### config.mk
export PLATFORM = ihp-sg13g2
export DESIGN_NAME = reminder_alert_ctrl
export DESIGN_NICKNAME = d
export VERILOG_FILES = /design/src/rtl/reminder_pkg.sv /design/src/rtl/switch_debounce.sv /design/src/rtl/reminder_alert_ctrl.sv
export SDC_FILE = /design/constraint.sdc
export NUM_CORES = 1
export LEC_CHECK = 0
export BUFFER_PORTS_ARGS = -buffer_cell sg13g2_buf_2
export CAP_MARGIN = 10
export CORE_MARGIN = 25
export CORE_UTILIZATION = 40
export DETAILED_ROUTE_END_ITERATION = 8
export SKIP_CTS_REPAIR_TIMING = 1
export SLEW_MARGIN = 20
export SYNTH_ARGS = -nofsm -noshare
export SYNTH_HDL_FRONTEND = slang
export SYNTH_SLANG_ARGS = --single-unit
### constraint.sdc
create_clock -name clk -period 2.2 [get_ports clk]
set_input_delay 0 -clock clk [delete_from_list [all_inputs] [get_ports clk]]
set_output_delay 0 -clock clk [all_outputs]
set_load 0.01 [all_outputs]
### src/rtl/reminder_pkg.sv
// -----------------------------------------------------------------------------
// reminder_pkg
// Shared types and constants for the reminder alert stage.
//   alert_state_e : alert FSM states (IDLE, BEEP_ON, BEEP_OFF, GAP)
//   *_DEF         : default timing for the 50 MHz internal clock
//   MISSED_MAX    : saturation value of the missed-alert counter
//   sat_inc8()    : saturating 8-bit increment
// -----------------------------------------------------------------------------
package reminder_pkg;

  typedef enum logic [1:0] {
    IDLE     = 2'd0,
    BEEP_ON  = 2'd1,
    BEEP_OFF = 2'd2,
    GAP      = 2'd3
  } alert_state_e;

  localparam int TICK_DIV_DEF        = 50000;
  localparam int DEBOUNCE_MS_DEF     = 20;
  localparam int BEEP_ON_MS_DEF      = 200;
  localparam int BEEP_OFF_MS_DEF     = 300;
  localparam int BEEPS_PER_BURST_DEF = 3;
  localparam int BURST_GAP_MS_DEF    = 2000;
  localparam int MAX_BURSTS_DEF      = 5;

  localparam logic [7:0] MISSED_MAX = 8'hFF;

  // Counts up to MISSED_MAX and then holds; never wraps back to zero.
  function automatic logic [7:0] sat_inc8(input logic [7:0] value);
    return (value == MISSED_MAX) ? value : value + 8'd1;
  endfunction

endpackage

### src/rtl/switch_debounce.sv
// -----------------------------------------------------------------------------
// switch_debounce
// Synchronizes a raw mechanical switch, filters bounce and emits a one-cycle
// pulse when the filtered level goes from released to pressed.
//   clk  : system clock
//   rst  : synchronous, active-high reset
//   sw   : raw asynchronous switch input (1 = pressed)
//   rise : one-cycle pulse one clock after the filtered level rises
// The filtered level only follows the synchronized input once the two have
// disagreed for STABLE_CYCLES consecutive clocks.
// -----------------------------------------------------------------------------
module switch_debounce #(
  parameter int STABLE_CYCLES = 20
) (
  input  logic clk,
  input  logic rst,
  input  logic sw,
  output logic rise
);

  localparam int                CNT_W    = $clog2(STABLE_CYCLES + 1);
  localparam logic [CNT_W-1:0]  CNT_LAST = CNT_W'(STABLE_CYCLES - 1);

  logic             sync1;
  logic             sync2;
  logic             level;
  logic             level_d;
  logic [CNT_W-1:0] cnt;

  // NOTE: every register here is updated with <= so all right-hand sides see
  // the values from before the clock edge; blocking = would make the order of
  // statements change the hardware.
  always_ff @(posedge clk) begin
    if (rst) begin
      sync1   <= 1'b0;
      sync2   <= 1'b0;
      level   <= 1'b0;
      level_d <= 1'b0;
      cnt     <= '0;
      rise    <= 1'b0;
    end else begin
      sync1   <= sw;
      sync2   <= sync1;
      level_d <= level;
      rise    <= level & ~level_d;
      if (sync2 != level) begin
        if (cnt == CNT_LAST) begin
          level <= sync2;
          cnt   <= '0;
        end else begin
          cnt <= cnt + 1'b1;
        end
      end else begin
        // Any agreement breaks the run; bounce restarts the stability window.
        cnt <= '0;
      end
    end
  end

endmodule

### src/rtl/reminder_alert_ctrl.sv
// -----------------------------------------------------------------------------
// reminder_alert_ctrl
// Alert stage behind reminder_system: beeps a piezo in bursts while reminders
// are outstanding, until the user presses stop or the alert times out.
//   clk        : system clock (internal 50 MHz)
//   rst        : synchronous, active-high reset
//   remind_vec : one-hot reminder levels; rising bits are new reminders
//   stop_sw    : raw stop push-button (1 = pressed)
//   buzzer     : buzzer drive
//   alert_led  : reminders currently being alerted
//   ack        : one-cycle pulse when the user stops an active alert
//   missed     : one-cycle pulse when an alert times out
//   missed_cnt : number of timed-out alerts, saturating at 255
//   busy       : alert FSM not in IDLE
// -----------------------------------------------------------------------------
module reminder_alert_ctrl
  import reminder_pkg::*;
#(
  parameter int TICK_DIV        = TICK_DIV_DEF,
  parameter int DEBOUNCE_MS     = DEBOUNCE_MS_DEF,
  parameter int BEEP_ON_MS      = BEEP_ON_MS_DEF,
  parameter int BEEP_OFF_MS     = BEEP_OFF_MS_DEF,
  parameter int BEEPS_PER_BURST = BEEPS_PER_BURST_DEF,
  parameter int BURST_GAP_MS    = BURST_GAP_MS_DEF,
  parameter int MAX_BURSTS      = MAX_BURSTS_DEF
) (
  input  logic       clk,
  input  logic       rst,
  input  logic [7:0] remind_vec,
  input  logic       stop_sw,
  output logic       buzzer,
  output logic [7:0] alert_led,
  output logic       ack,
  output logic       missed,
  output logic [7:0] missed_cnt,
  output logic       busy
);

  localparam int               PRE_W     = (TICK_DIV > 1) ? $clog2(TICK_DIV) : 1;
  localparam logic [PRE_W-1:0] PRE_LAST  = PRE_W'(TICK_DIV - 1);
  localparam logic [11:0]      ON_LAST   = 12'(BEEP_ON_MS - 1);
  localparam logic [11:0]      OFF_LAST  = 12'(BEEP_OFF_MS - 1);
  localparam logic [11:0]      GAP_LAST  = 12'(BURST_GAP_MS - 1);
  localparam logic [3:0]       BEEPS_L   = 4'(BEEPS_PER_BURST);
  localparam logic [3:0]       BURSTS_L  = 4'(MAX_BURSTS);

  // ---------------------------------------------------------------------------
  // Stop switch
  // ---------------------------------------------------------------------------
  logic stop_evt;

  switch_debounce #(
    .STABLE_CYCLES(DEBOUNCE_MS * TICK_DIV)
  ) u_stop_db (
    .clk  (clk),
    .rst  (rst),
    .sw   (stop_sw),
    .rise (stop_evt)
  );

  // ---------------------------------------------------------------------------
  // Reminder edge detection. remind_vec is captured into remind_in first and
  // edges are taken between remind_in and its delayed copy remind_q, so a new
  // reminder reaches pending one clock after it is first sampled.
  // ---------------------------------------------------------------------------
  logic [7:0] remind_in;
  logic [7:0] remind_q;
  logic [7:0] new_bits;

  assign new_bits = remind_in & ~remind_q;

  // ---------------------------------------------------------------------------
  // State and datapath registers
  // ---------------------------------------------------------------------------
  alert_state_e     state,      state_n;
  logic [7:0]       pending,    pending_n;
  logic [7:0]       alert_n;
  logic [3:0]       beep_cnt,   beep_n;
  logic [3:0]       burst_cnt,  burst_n;
  logic [3:0]       burst_inc;
  logic [7:0]       missed_cnt_n;
  logic             ack_n;
  logic             missed_n;

  // ---------------------------------------------------------------------------
  // Millisecond prescaler and phase timer. Both restart on every state change
  // so each phase lasts an exact whole number of ticks.
  // ---------------------------------------------------------------------------
  logic [PRE_W-1:0] pre_cnt;
  logic [11:0]      phase_ms;
  logic [11:0]      phase_last;
  logic             tick;
  logic             phase_done;

  assign tick       = (pre_cnt == PRE_LAST);
  assign phase_done = tick && (phase_ms == phase_last);

  always_ff @(posedge clk) begin
    if (rst || (state_n != state) || (state == IDLE)) begin
      pre_cnt  <= '0;
      phase_ms <= '0;
    end else if (tick) begin
      pre_cnt  <= '0;
      phase_ms <= phase_ms + 12'd1;
    end else begin
      pre_cnt  <= pre_cnt + 1'b1;
    end
  end

  // ---------------------------------------------------------------------------
  // Next-state / next-output logic
  // ---------------------------------------------------------------------------
  always_comb begin
    // NOTE: every variable written here gets a value before any branch, so no
    // path leaves one unassigned and no latch is inferred.
    state_n      = state;
    pending_n    = pending;
    alert_n      = alert_led;
    beep_n       = beep_cnt;
    burst_n      = burst_cnt;
    burst_inc    = burst_cnt + 4'd1;
    missed_cnt_n = missed_cnt;
    ack_n        = 1'b0;
    missed_n     = 1'b0;
    phase_last   = '0;

    case (state)
      BEEP_ON:  phase_last = ON_LAST;
      BEEP_OFF: phase_last = OFF_LAST;
      GAP:      phase_last = GAP_LAST;
      default:  phase_last = '0;
    endcase

    if (state == IDLE) begin
      if (pending != '0) begin
        // Reminders arriving in this same cycle join the alert being started.
        alert_n   = pending | new_bits;
        pending_n = '0;
        beep_n    = 4'd0;
        burst_n   = 4'd0;
        state_n   = BEEP_ON;
      end else begin
        pending_n = pending | new_bits;
      end
    end else if (stop_evt) begin
      // Stop beats both a coincident timeout and coincident new reminders;
      // the latter are parked in pending and start a fresh alert from IDLE.
      ack_n     = 1'b1;
      alert_n   = '0;
      pending_n = pending | new_bits;
      state_n   = IDLE;
    end else begin
      if (new_bits != '0) begin
        // Fresh reminders extend the alert without disturbing the beep phase.
        alert_n = alert_led | new_bits;
        burst_n = 4'd0;
      end
      burst_inc = burst_n + 4'd1;
      if (phase_done) begin
        case (state)
          BEEP_ON: begin
            state_n = BEEP_OFF;
          end
          BEEP_OFF: begin
            beep_n  = beep_cnt + 4'd1;
            state_n = (beep_n == BEEPS_L) ? GAP : BEEP_ON;
          end
          GAP: begin
            beep_n  = 4'd0;
            burst_n = burst_inc;
            if (burst_inc == BURSTS_L) begin
              missed_n     = 1'b1;
              missed_cnt_n = sat_inc8(missed_cnt);
              alert_n      = '0;
              state_n      = IDLE;
            end else begin
              state_n = BEEP_ON;
            end
          end
          default: state_n = IDLE;
        endcase
      end
    end
  end

  // ---------------------------------------------------------------------------
  // Registers; every output is driven straight from a flop.
  // ---------------------------------------------------------------------------
  always_ff @(posedge clk) begin
    if (rst) begin
      remind_in  <= '0;
      remind_q   <= '0;
      state      <= IDLE;
      pending    <= '0;
      alert_led  <= '0;
      beep_cnt   <= '0;
      burst_cnt  <= '0;
      missed_cnt <= '0;
      ack        <= 1'b0;
      missed     <= 1'b0;
      buzzer     <= 1'b0;
      busy       <= 1'b0;
    end else begin
      remind_in  <= remind_vec;
      remind_q   <= remind_in;
      state      <= state_n;
      pending    <= pending_n;
      alert_led  <= alert_n;
      beep_cnt   <= beep_n;
      burst_cnt  <= burst_n;
      missed_cnt <= missed_cnt_n;
      ack        <= ack_n;
      missed     <= missed_n;
      buzzer     <= (state_n == BEEP_ON);
      busy       <= (state_n != IDLE);
    end
  end

endmodule

; Word-level counts from Yosys, hierarchy flattened
; Cells that the tools add are included.
; W data, S select, Z words.
[op_classes]
add_sub_neg = 6
n_eq_ne = 14
n_mux = 32
bitwise = 12
reduce_logical = 18
[op_table]
columns = cell, count
row1 = $mux W8, 10
row2 = $mux W4, 11
row3 = $pmux W11 S3, 1
row4 = $add A20 B1 Y20 const B, 1
row5 = $eq A20 B20 Y1 const B, 1
row6 = $add A16 B1 Y16 const B, 1
row7 = $eq A16 B16 Y1 const B, 1
row8 = $or A8 B8 Y8, 2
row9 = $reduce_bool A8 Y1, 2
row10 = $add A12 B1 Y12 const B, 1
row11 = $eq A12 B12 Y1, 1
row12 = $mux W2, 5
row13 = $add A4 B1 Y4 const B, 2
row14 = $add A8 B1 Y8 const B, 1
row15 = $and A8 B8 Y8, 1
row16 = $eq A8 B8 Y1 const B, 1
row17 = $not A8 Y8, 1
row18 = $pmux W4 S2, 1
row19 = $not A1 Y1, 7
row20 = $pmux W2 S3, 1
row21 = $reduce_and A6 Y1, 1
row22 = $reduce_bool A2 Y1, 3
row23 = $reduce_or A5 Y1, 1
row24 = $eq A2 B1 Y1 const B, 2
row25 = 17 further kinds, 23
[word_totals]
reg_bits = 107
output_inout_bits = 20

; Longest topological paths before layout
; Gate-level depths: netlist (run 1).
[logic_depth]
ltp_word = 17
mapped_depth = 11
ltp_nobuf = 7

; Modules after synthesis
; A second synthesis (run 1) with hierarchy kept.
[hier_totals]
cells_unflattened = 597
hier_area_um2 = 10093.1
[by_module_without_submodules]
columns = mod, instances, cells_each, area_per_inst_um2
row1 = reminder_alert_ctrl, 1, 487, 7975.7
row2 = switch_debounce, 1, 110, 2117.4

; Least setup slack after synthesis (run 1)
; Ideal clock, no wire load.
[synth_timing]
path_type = register -> register
from = register pre_cnt[8]
to = register missed_cnt[5]
setup_ps = 125
arrival_ps = 1494
t_required_ps = 2075
slack_ps = 581
stages_incl_launch_ff = 10
synth_period_minus_slack_ps = 1619
path_cell_list = dfrbpq_1 -> and2_2 -> buf_8 -> nand4_1 -> nor4_2 -> and4_1 -> buf_8 -> nand4_1 -> or3_1 -> a21oi_2
[synth_via]
elab_chain_len = 3
[synth_lines]
columns = element, line_no
row1 = "start, declared", reminder_alert_ctrl.sv:89  ; logic [PRE_W-1:0] pre_cnt;
row2 = "start signal, assigned", reminder_alert_ctrl.sv:106  ; pre_cnt <= pre_cnt + 1'b1;
row3 = $eq A16 B16 Y1, reminder_alert_ctrl.sv:95  ; assign tick = (pre_cnt == PRE_LAST);
row4 = $logic_and A1 B1 Y1, reminder_alert_ctrl.sv:96  ; assign phase_done = tick && (phase_ms == phase_last);
row5 = $reduce_and A6 Y1 (no source line), n/a
row6 = "end signal, assigned", reminder_alert_ctrl.sv:211  ; missed_cnt <= missed_cnt_n;
row7 = "end, declared", reminder_alert_ctrl.sv:35  ; output logic [7:0] missed_cnt,
; No other way between the ends.
; A chain may end at the register's enable or synchronous reset.

; Worst setup path after layout (run 1)
[layout_timing]
from = register state[0]
to = register phase_ms[8]
[layout_via]
elab_chain_len = 10
[layout_lines]
columns = element, line_no
row1 = "start, declared", reminder_alert_ctrl.sv:75  ; alert_state_e state, state_n;
row2 = "start signal, assigned", reminder_alert_ctrl.sv:206  ; state <= state_n;
row3 = $eq A2 B2 Y1 or $eq A2 B1 Y1 (tied branches), "reminder_alert_ctrl.sv:127, reminder_alert_ctrl.sv:160"
row4 = $pmux W11 S3, reminder_alert_ctrl.sv:127  ; case (state)
row5 = $eq A12 B12 Y1, reminder_alert_ctrl.sv:96
row6 = $logic_and A1 B1 Y1, reminder_alert_ctrl.sv:96
row7 = $mux W2, reminder_alert_ctrl.sv:159  ; if (phase_done) begin
row8 = $mux W2, reminder_alert_ctrl.sv:145  ; end else if (stop_evt) begin
row9 = $mux W2, reminder_alert_ctrl.sv:134  ; if (state == IDLE) begin
row10 = $ne A2 B2 Y1, reminder_alert_ctrl.sv:99  ; if (rst || (state_n != state) || (state == IDLE)) begin
row11 = $logic_or A1 B1 Y1, reminder_alert_ctrl.sv:99
row12 = $logic_or A1 B1 Y1 (*), reminder_alert_ctrl.sv:99
row13 = "end signal, assigned", reminder_alert_ctrl.sv:104  ; phase_ms <= phase_ms + 12'd1;
row14 = "end, declared", reminder_alert_ctrl.sv:90  ; logic [11:0] phase_ms;
; Mark *: on every way between the ends. The rest lies on a longest branch, timed or not.

==> results by group, run 1 <==
Hold path
  • Hold Crit Depth: 3
  • Worst Hold Path EP: u_stop_db.level
  • Worst Hold Class: in -> reg
  • Hold path startpoint: rst

Final layout
  • Syn-to-layout area delta: 18.3%
  • Share of cells above drive strength 1: under 10%
  • Commonest non-fill, non-tap cells in the layout: 107 x dfrbpq_1, 107 x tiehi, 82 x nor2_1, 37 x nand2_1, 34 x inv_1
  • Nets@finish: 738
  • Core Util, Final: around half
  • Post-Layout Inst Area: approximately 12000 sq um
  • ANT cells: 0
  • Fin cells: between 700 and 800

Drt
  • WL/cell: approximately 20 um
  • DR vias/cell: between 5 and 6
  • ANT nets after route: 0
  • Via count: just under 4000
  • Post-Route WL: 14400 um
  • DR pass1 iterations: 4
  • Initial DRC count: 196
  • DRC: 0

Timing
  • Skew final: approximately 0.0056 ns
  • Hold Vio Cnt, Final: 0
  • Setup ws final: approximately 0.28 ns
  • RSZ-0062 raised after global routing: false
  • Max_slew headroom: around 84%
  • Pins over their fanout limit: 1
  • # setup viols final: 0
  • Min Tclk post-route: 1.92 ns
  • Fmax: about 520 MHz
  • Slew Viols, Final: 0
  • Worst Tran Pin Value: 0.407 ns
  • Hold WS: 0.227 ns
  • Final period utilization: 87.3%
  • Setup_tns: 0 ns

Synthesis
  • Syn Inst Count: a little under 600
  • Yosys top cell by area: dfrbpq_1
  • Synth unique cells: 33
  • Sequential fraction of the synthesis area: a little over half
  • Predominant post-synthesis flop cell: dfrbpq_1
  • Yosys reg bits: ~110
  • Number of synthesis warnings: 1
  • Mapped Area: a little under 10000 sq um
  • Largest cells by area after synthesis: dfrbpq_1 54%, nor2_1 6.1%, xnor2_1 4.5%
  • Yosys top cell area share: 53.6%
  • Mapped Avg Cell Area: about 17 sq um

Power and ir drop
  • Leakage: about 800 nW
  • Tot Pwr: between 5 and 6 mW
  • Pwr Density: 436 nW/um^2
  • Peak VDD IR: between 5000 and 6000 uV

Floorplan
  • Die H: 206 um
  • Core area: between 20000 and 25000 sq um
  • Tapcells: 0
  • Area of the die: 42600 sq um
  • Starting density of the core: ~42%
  • FP Rows: 40
  • IO Pins: 31
  • Die W: 206 um

Setup path
  • Setup CP Type: reg -> reg
  • Critical Path Sink Type: flip-flop
  • Crit Path Max Fanout: 8
  • Setup crit start kind: flip-flop
  • RR Startpoint: state[0]
  • CP Data Required Time: around 2.4 ns
  • Worst Reg-to-Reg Cells: 8
  • Flop2flop setup slack: around 0.28 ns
  • Critical Path AT: around 2.1 ns
  • R2R Path End: phase_ms[8]

Clock tree
  • H-tree Lvls: 4
  • CTS sink count: approximately 110
  • Clk buf depth: 2
  • CTS root buf: buf_8
  • Clk Latency, worst-skew pair: 0.30 ns
  • Clock Pin Slew Worst Setup and Hold Paths: 0.03 ns
  • TritonCTS Buffers: 17
  • CTS tree: done

GRT
  • Largest net degree at the start of global routing: 17
  • Initial antenna violation count: 0
  • First-pass GRT wire length: around 24000 um
  • Vias in the first global route: about 4100
  • GR Util All Layers: about 4.8%
  • GRT overflow: 0

Placed design
  • Post-Place Worst Slack: 0.320 ns
  • Inst Count DP: between 600 and 700
  • I/O Buffers: 30
  • GP Congestion: ~0.49
  • Placed Instance Area: between 10000 and 15000 sq um
  • Detailed Place HPWL: 11200 um

Outcome
  • Status: complete, but fails checks
  • Violated checks: fanout limit

Job
  • Max-cap viol count: 0
-- final cells by class --
type / count / area [sq um]
tie: 107 / 777
clock inverter: 5 / 27.2
sequential: 107 / 5240
multi-input combinational: 404 / 4020
inverter: 29 / 158
timing repair buffer: 61 / 590
fill: 1357 / 11900
clock buffer: 17 / 749
-- where the power goes --
| part | total [mW] | switching [mW] | internal (mW) |
|---|---|---|---|
| registers | 2.82 | 0.0428 | 2.77 |
| logic | 0.583 | 0.374 | 0.209 |
| clock network | 1.64 | 0.543 | 1.09 |
| total | 5.04 | 0.960 | 4.08 |
-- cell families (layout without fill, tap and decap cells) --
logic type             count (synthesis)  in the layout  share of synthesized area [%]
AND/OR/NAND/NOR                      276            276                           25.2
buffers and inverters                 65            112                           5.18
other                                  1            107                         0.0742
XOR/XNOR                              52             52                           7.72
AO/OA/AOI/OAI                         73             73                           7.66
flip-flops                           107            107                           53.6
multiplexers                           3              3                          0.557
-- layer usage --
layer	up-vias	GRT usage, %	wire, um
Metal2	1677	11.7	7800
Metal5	-	0	14
Metal3	64	7.90	6290
Metal1	2203	-	-
Metal4	4	0	249
-- sequential cells by signal, summed over array words and instances, names as in the netlist, 8 cells and up --
name           flops
phase_ms          12
missed_cnt         8
pre_cnt           16
remind_q           8
pending            8
alert_led          8
u_stop_db.cnt     20
remind_in          8
-- cells in the mapped netlist (2+ instances only) --
master and number:
o21ai_1 22, buf_2 2, and2_1 13, nor3_1 15
a21o_1 5, xnor2_1 30, mux2_1 3, nand4_1 19
a22oi_1 8, xor2_1 22, buf_4 7, nand2b_1 5
a221oi_1 9, and3_1 5, or3_1 4, nand3_1 13
nor4_2 3, inv_1 29, nand2_1 37, nor2_1 82
or2_1 22, nor2b_1 33, and4_1 6, buf_8 2
nor4_1 15, buf_1 25, a21oi_1 28, dfrbpq_1 107
nor2_2 2
-- worst max path at each step --
stage	from	end
global placement	state[0]	phase_ms[8]
floorplan	pre_cnt[8]	missed_cnt[5]
CTS	state[0]	phase_ms[8]
detailed placement	state[0]	phase_ms[8]
finish	state[0]	phase_ms[8]
global route	state[0]	phase_ms[8]
-- worst max-delay path: stages (launching register included) --
cell      delay [ns]
dfrbpq_1        0.24
buf_2           0.15
nand3_1         0.09
a21o_1          0.12
a221oi_1        0.31
nand3_1         0.23
o21ai_1         0.37
buf_1           0.22
nor2_1          0.07
No activity file was read; power rests on OpenSTA's default activity.
==> run 2, diff against run 1 <==
RECOVER_POWER = 100   (was not set)
==> run 2 against run 1 <==
  * The run still ends with fanout limit unresolved
  * Maximum frequency is essentially flat
  * Via count grew 0.48%
  * Cell area shrank 0.42%
  * Final cell count is the same
==> results by group, run 2 (synthesis gave the netlist of run 1 again) <==
Power and ir drop
  • Internal power: roughly 4.1 mW
  • Power share of the sequential group: between 50% and 60%
  • Pwr Density: ~440 nW/um^2
  • Clock power share: about 33%
  • Leakage: roughly 800 nW
  • Peak VDD IR: 5530 uV
  • Switching pwr: 956 uW
  • Sw Ratio: about a fifth
  • Logic pwr share: a little under an eighth

Floorplan
  • Area of the die: roughly 43000 sq um
  • Starting density of the core: about two fifths
  • IO Pins: 31
  • Die H: about 210 um
  • Core area: about 24000 sq um
  • Tapcells: 0
  • Die W: just over 200 um
  • FP Rows: 40

Final layout
  • Share of cells above drive strength 1: 4.52%
  • Commonest non-fill, non-tap cells in the layout: 107 x dfrbpq_1, 107 x tiehi, 82 x nor2_1, 41 x buf_1, 37 x nand2_1
  • Top flop regs: u_stop_db.cnt (20), pre_cnt (16), phase_ms (12)
  • ANT cells: 0
  • Max FFs per register: 20
  • Most flops, register: u_stop_db.cnt
  • Nets@finish: ~740
  • Syn-to-layout area delta: 17.8%

Timing
  • Slew Viols, Final: 0
  • Pins over their fanout limit: 1
  • Hold Vio Cnt, Final: 0
  • Skew final: 0.00551 ns
  • # setup viols final: 0
  • Min Tclk post-route: between 1.5 and 2 ns
  • RSZ-0062 raised after global routing: false
  • Worst Tran Pin Value: 0.407 ns
  • Fmax: ~520 MHz
  • Setup_tns: 0 ns
  • Max_slew headroom: between 80% and 90%
  • Hold WS: between 0.2 and 0.25 ns
  • Final period utilization: ~87%

Setup path
  • R2R Path End: phase_ms[8]
  • Worst Reg-to-Reg Cells: 8
  • Flop2flop setup slack: roughly 0.28 ns
  • Setup CP Type: reg -> reg
  • WP buf/inv: 2
  • Critical path depth: 8
  • Slowest library cell on the worst path: o21ai_1
  • Crit Path Max Fanout: 8
  • Most frequent cell on the critical path: nand3_1
  • CP Data Required Time: 2.38 ns
  • Critical Path AT: between 2 and 2.5 ns
  • Setup crit start kind: flip-flop
  • Critical path's top delay family: compound AO/OA/AOI/OAI gates
  • CP cell instances: buf_2 > nand3_1 > a21o_1 > a221oi_1 > nand3_1 > o21ai_1 > buf_1 > nor2_1
  • Critical Path Sink Type: flip-flop
  • Worst path max stage delay: around 0.37 ns
  • RR Startpoint: state[0]

Clock tree
  • Clock Pin Slew Worst Setup and Hold Paths: 0.03 ns
  • CTS sink count: around 110
  • Clk buf depth: 2
  • CTS tree: done
  • Clk Latency, worst-skew pair: approximately 0.3 ns
  • H-tree Lvls: 4
  • TritonCTS Buffers: 17
  • CTS root buf: buf_8

Drt
  • Initial DRC count: about 180
  • Post-Route WL: about 14000 um
  • DR vias/cell: roughly 5.4
  • DRC: 0
  • DR pass1 iterations: 4
  • ANT nets after route: 0
  • WL/cell: around 20 um
  • Via count: just under 4000

Outcome
  • Status: complete, but fails checks
  • Violated checks: fanout limit

GRT
  • Largest net degree at the start of global routing: 17
  • GR Util All Layers: 4.80%
  • First-pass GRT wire length: ~24000 um
  • Vias in the first global route: 4111
  • Initial antenna violation count: 0
  • GRT overflow: 0

Placed design
  • GP Congestion: between 0.4 and 0.5
  • I/O Buffers: 30
  • Detailed Place HPWL: between 10000 and 15000 um

Hold path
  • Hold path startpoint: remind_vec[5]
  • Hold Crit Depth: 3
  • Worst Hold Path EP: remind_in[5]
  • Worst Hold Class: in -> reg

Job
  • Max-cap viol count: 0
[run 2: changes by cell type in the layout (fill, tap and decap cells not counted)]
cell / delta
nor4_2: -1
nor4_1: +1
buf_2: -21
buf_1: +21
[run 2: how the worst max path moves through the flow]
| stage | startpoint | end |
|---|---|---|
| global route | state[0] | missed_cnt[6] |
| floorplan | pre_cnt[8] | missed_cnt[5] |
| finish | state[0] | phase_ms[8] |
| CTS | state[0] | phase_ms[8] |
| global placement | state[0] | phase_ms[8] |
| detailed placement | state[0] | phase_ms[8] |
[run 2: stage by stage]
step           area, sq um  std cells  power [mW]  utilization (%)  worst slack (ns)
2_1_floorplan        10500        683        3.27                -             0.581
3_3_place_gp         10600        698        3.40             45.2             0.404
3_5_place_dp         10600        698        3.41             45.2             0.320
4_1_cts              11400        720        5.07             48.5             0.282
5_1_grt              11500        730        5.23             49.0            0.0583
6_report             11500        730        5.02             49.0             0.281
[run 2: cell type report]
type	count	area, sq um
Clock buffer	17	749
Clock inverter	5	27.2
Fill cell	1370	12000
Inverter	29	158
Multi-Input combinational cell	404	4010
Sequential cell	107	5240
Tie cell	107	777
Timing Repair Buffer	61	552
[run 2: power by group through the flow]
stage,clock network [mW],registers (mW),logic [mW]
global placement,0,2.84,0.561
finish,1.64,2.82,0.571
floorplan,0,2.84,0.437
global route,1.75,2.82,0.652
CTS,1.68,2.82,0.576
detailed placement,0,2.84,0.574
[run 2: worst min-delay path: stages]
cell	delay (ns)
dlygate4sd3_1	0.36
buf_2	0.07
nor2b_1	0.06
[run 2: per-layer routing]
layer   GRT usage [%]  wire length [um]  vias to the layer above  share of wire [%]
Metal5              0                 7                        -              0.049
Metal4              0               248                        2                1.7
Metal3           7.90              6330                       66                 44
Metal2           11.7              7750                     1696                 54
Metal1              -                 -                     2203                  -
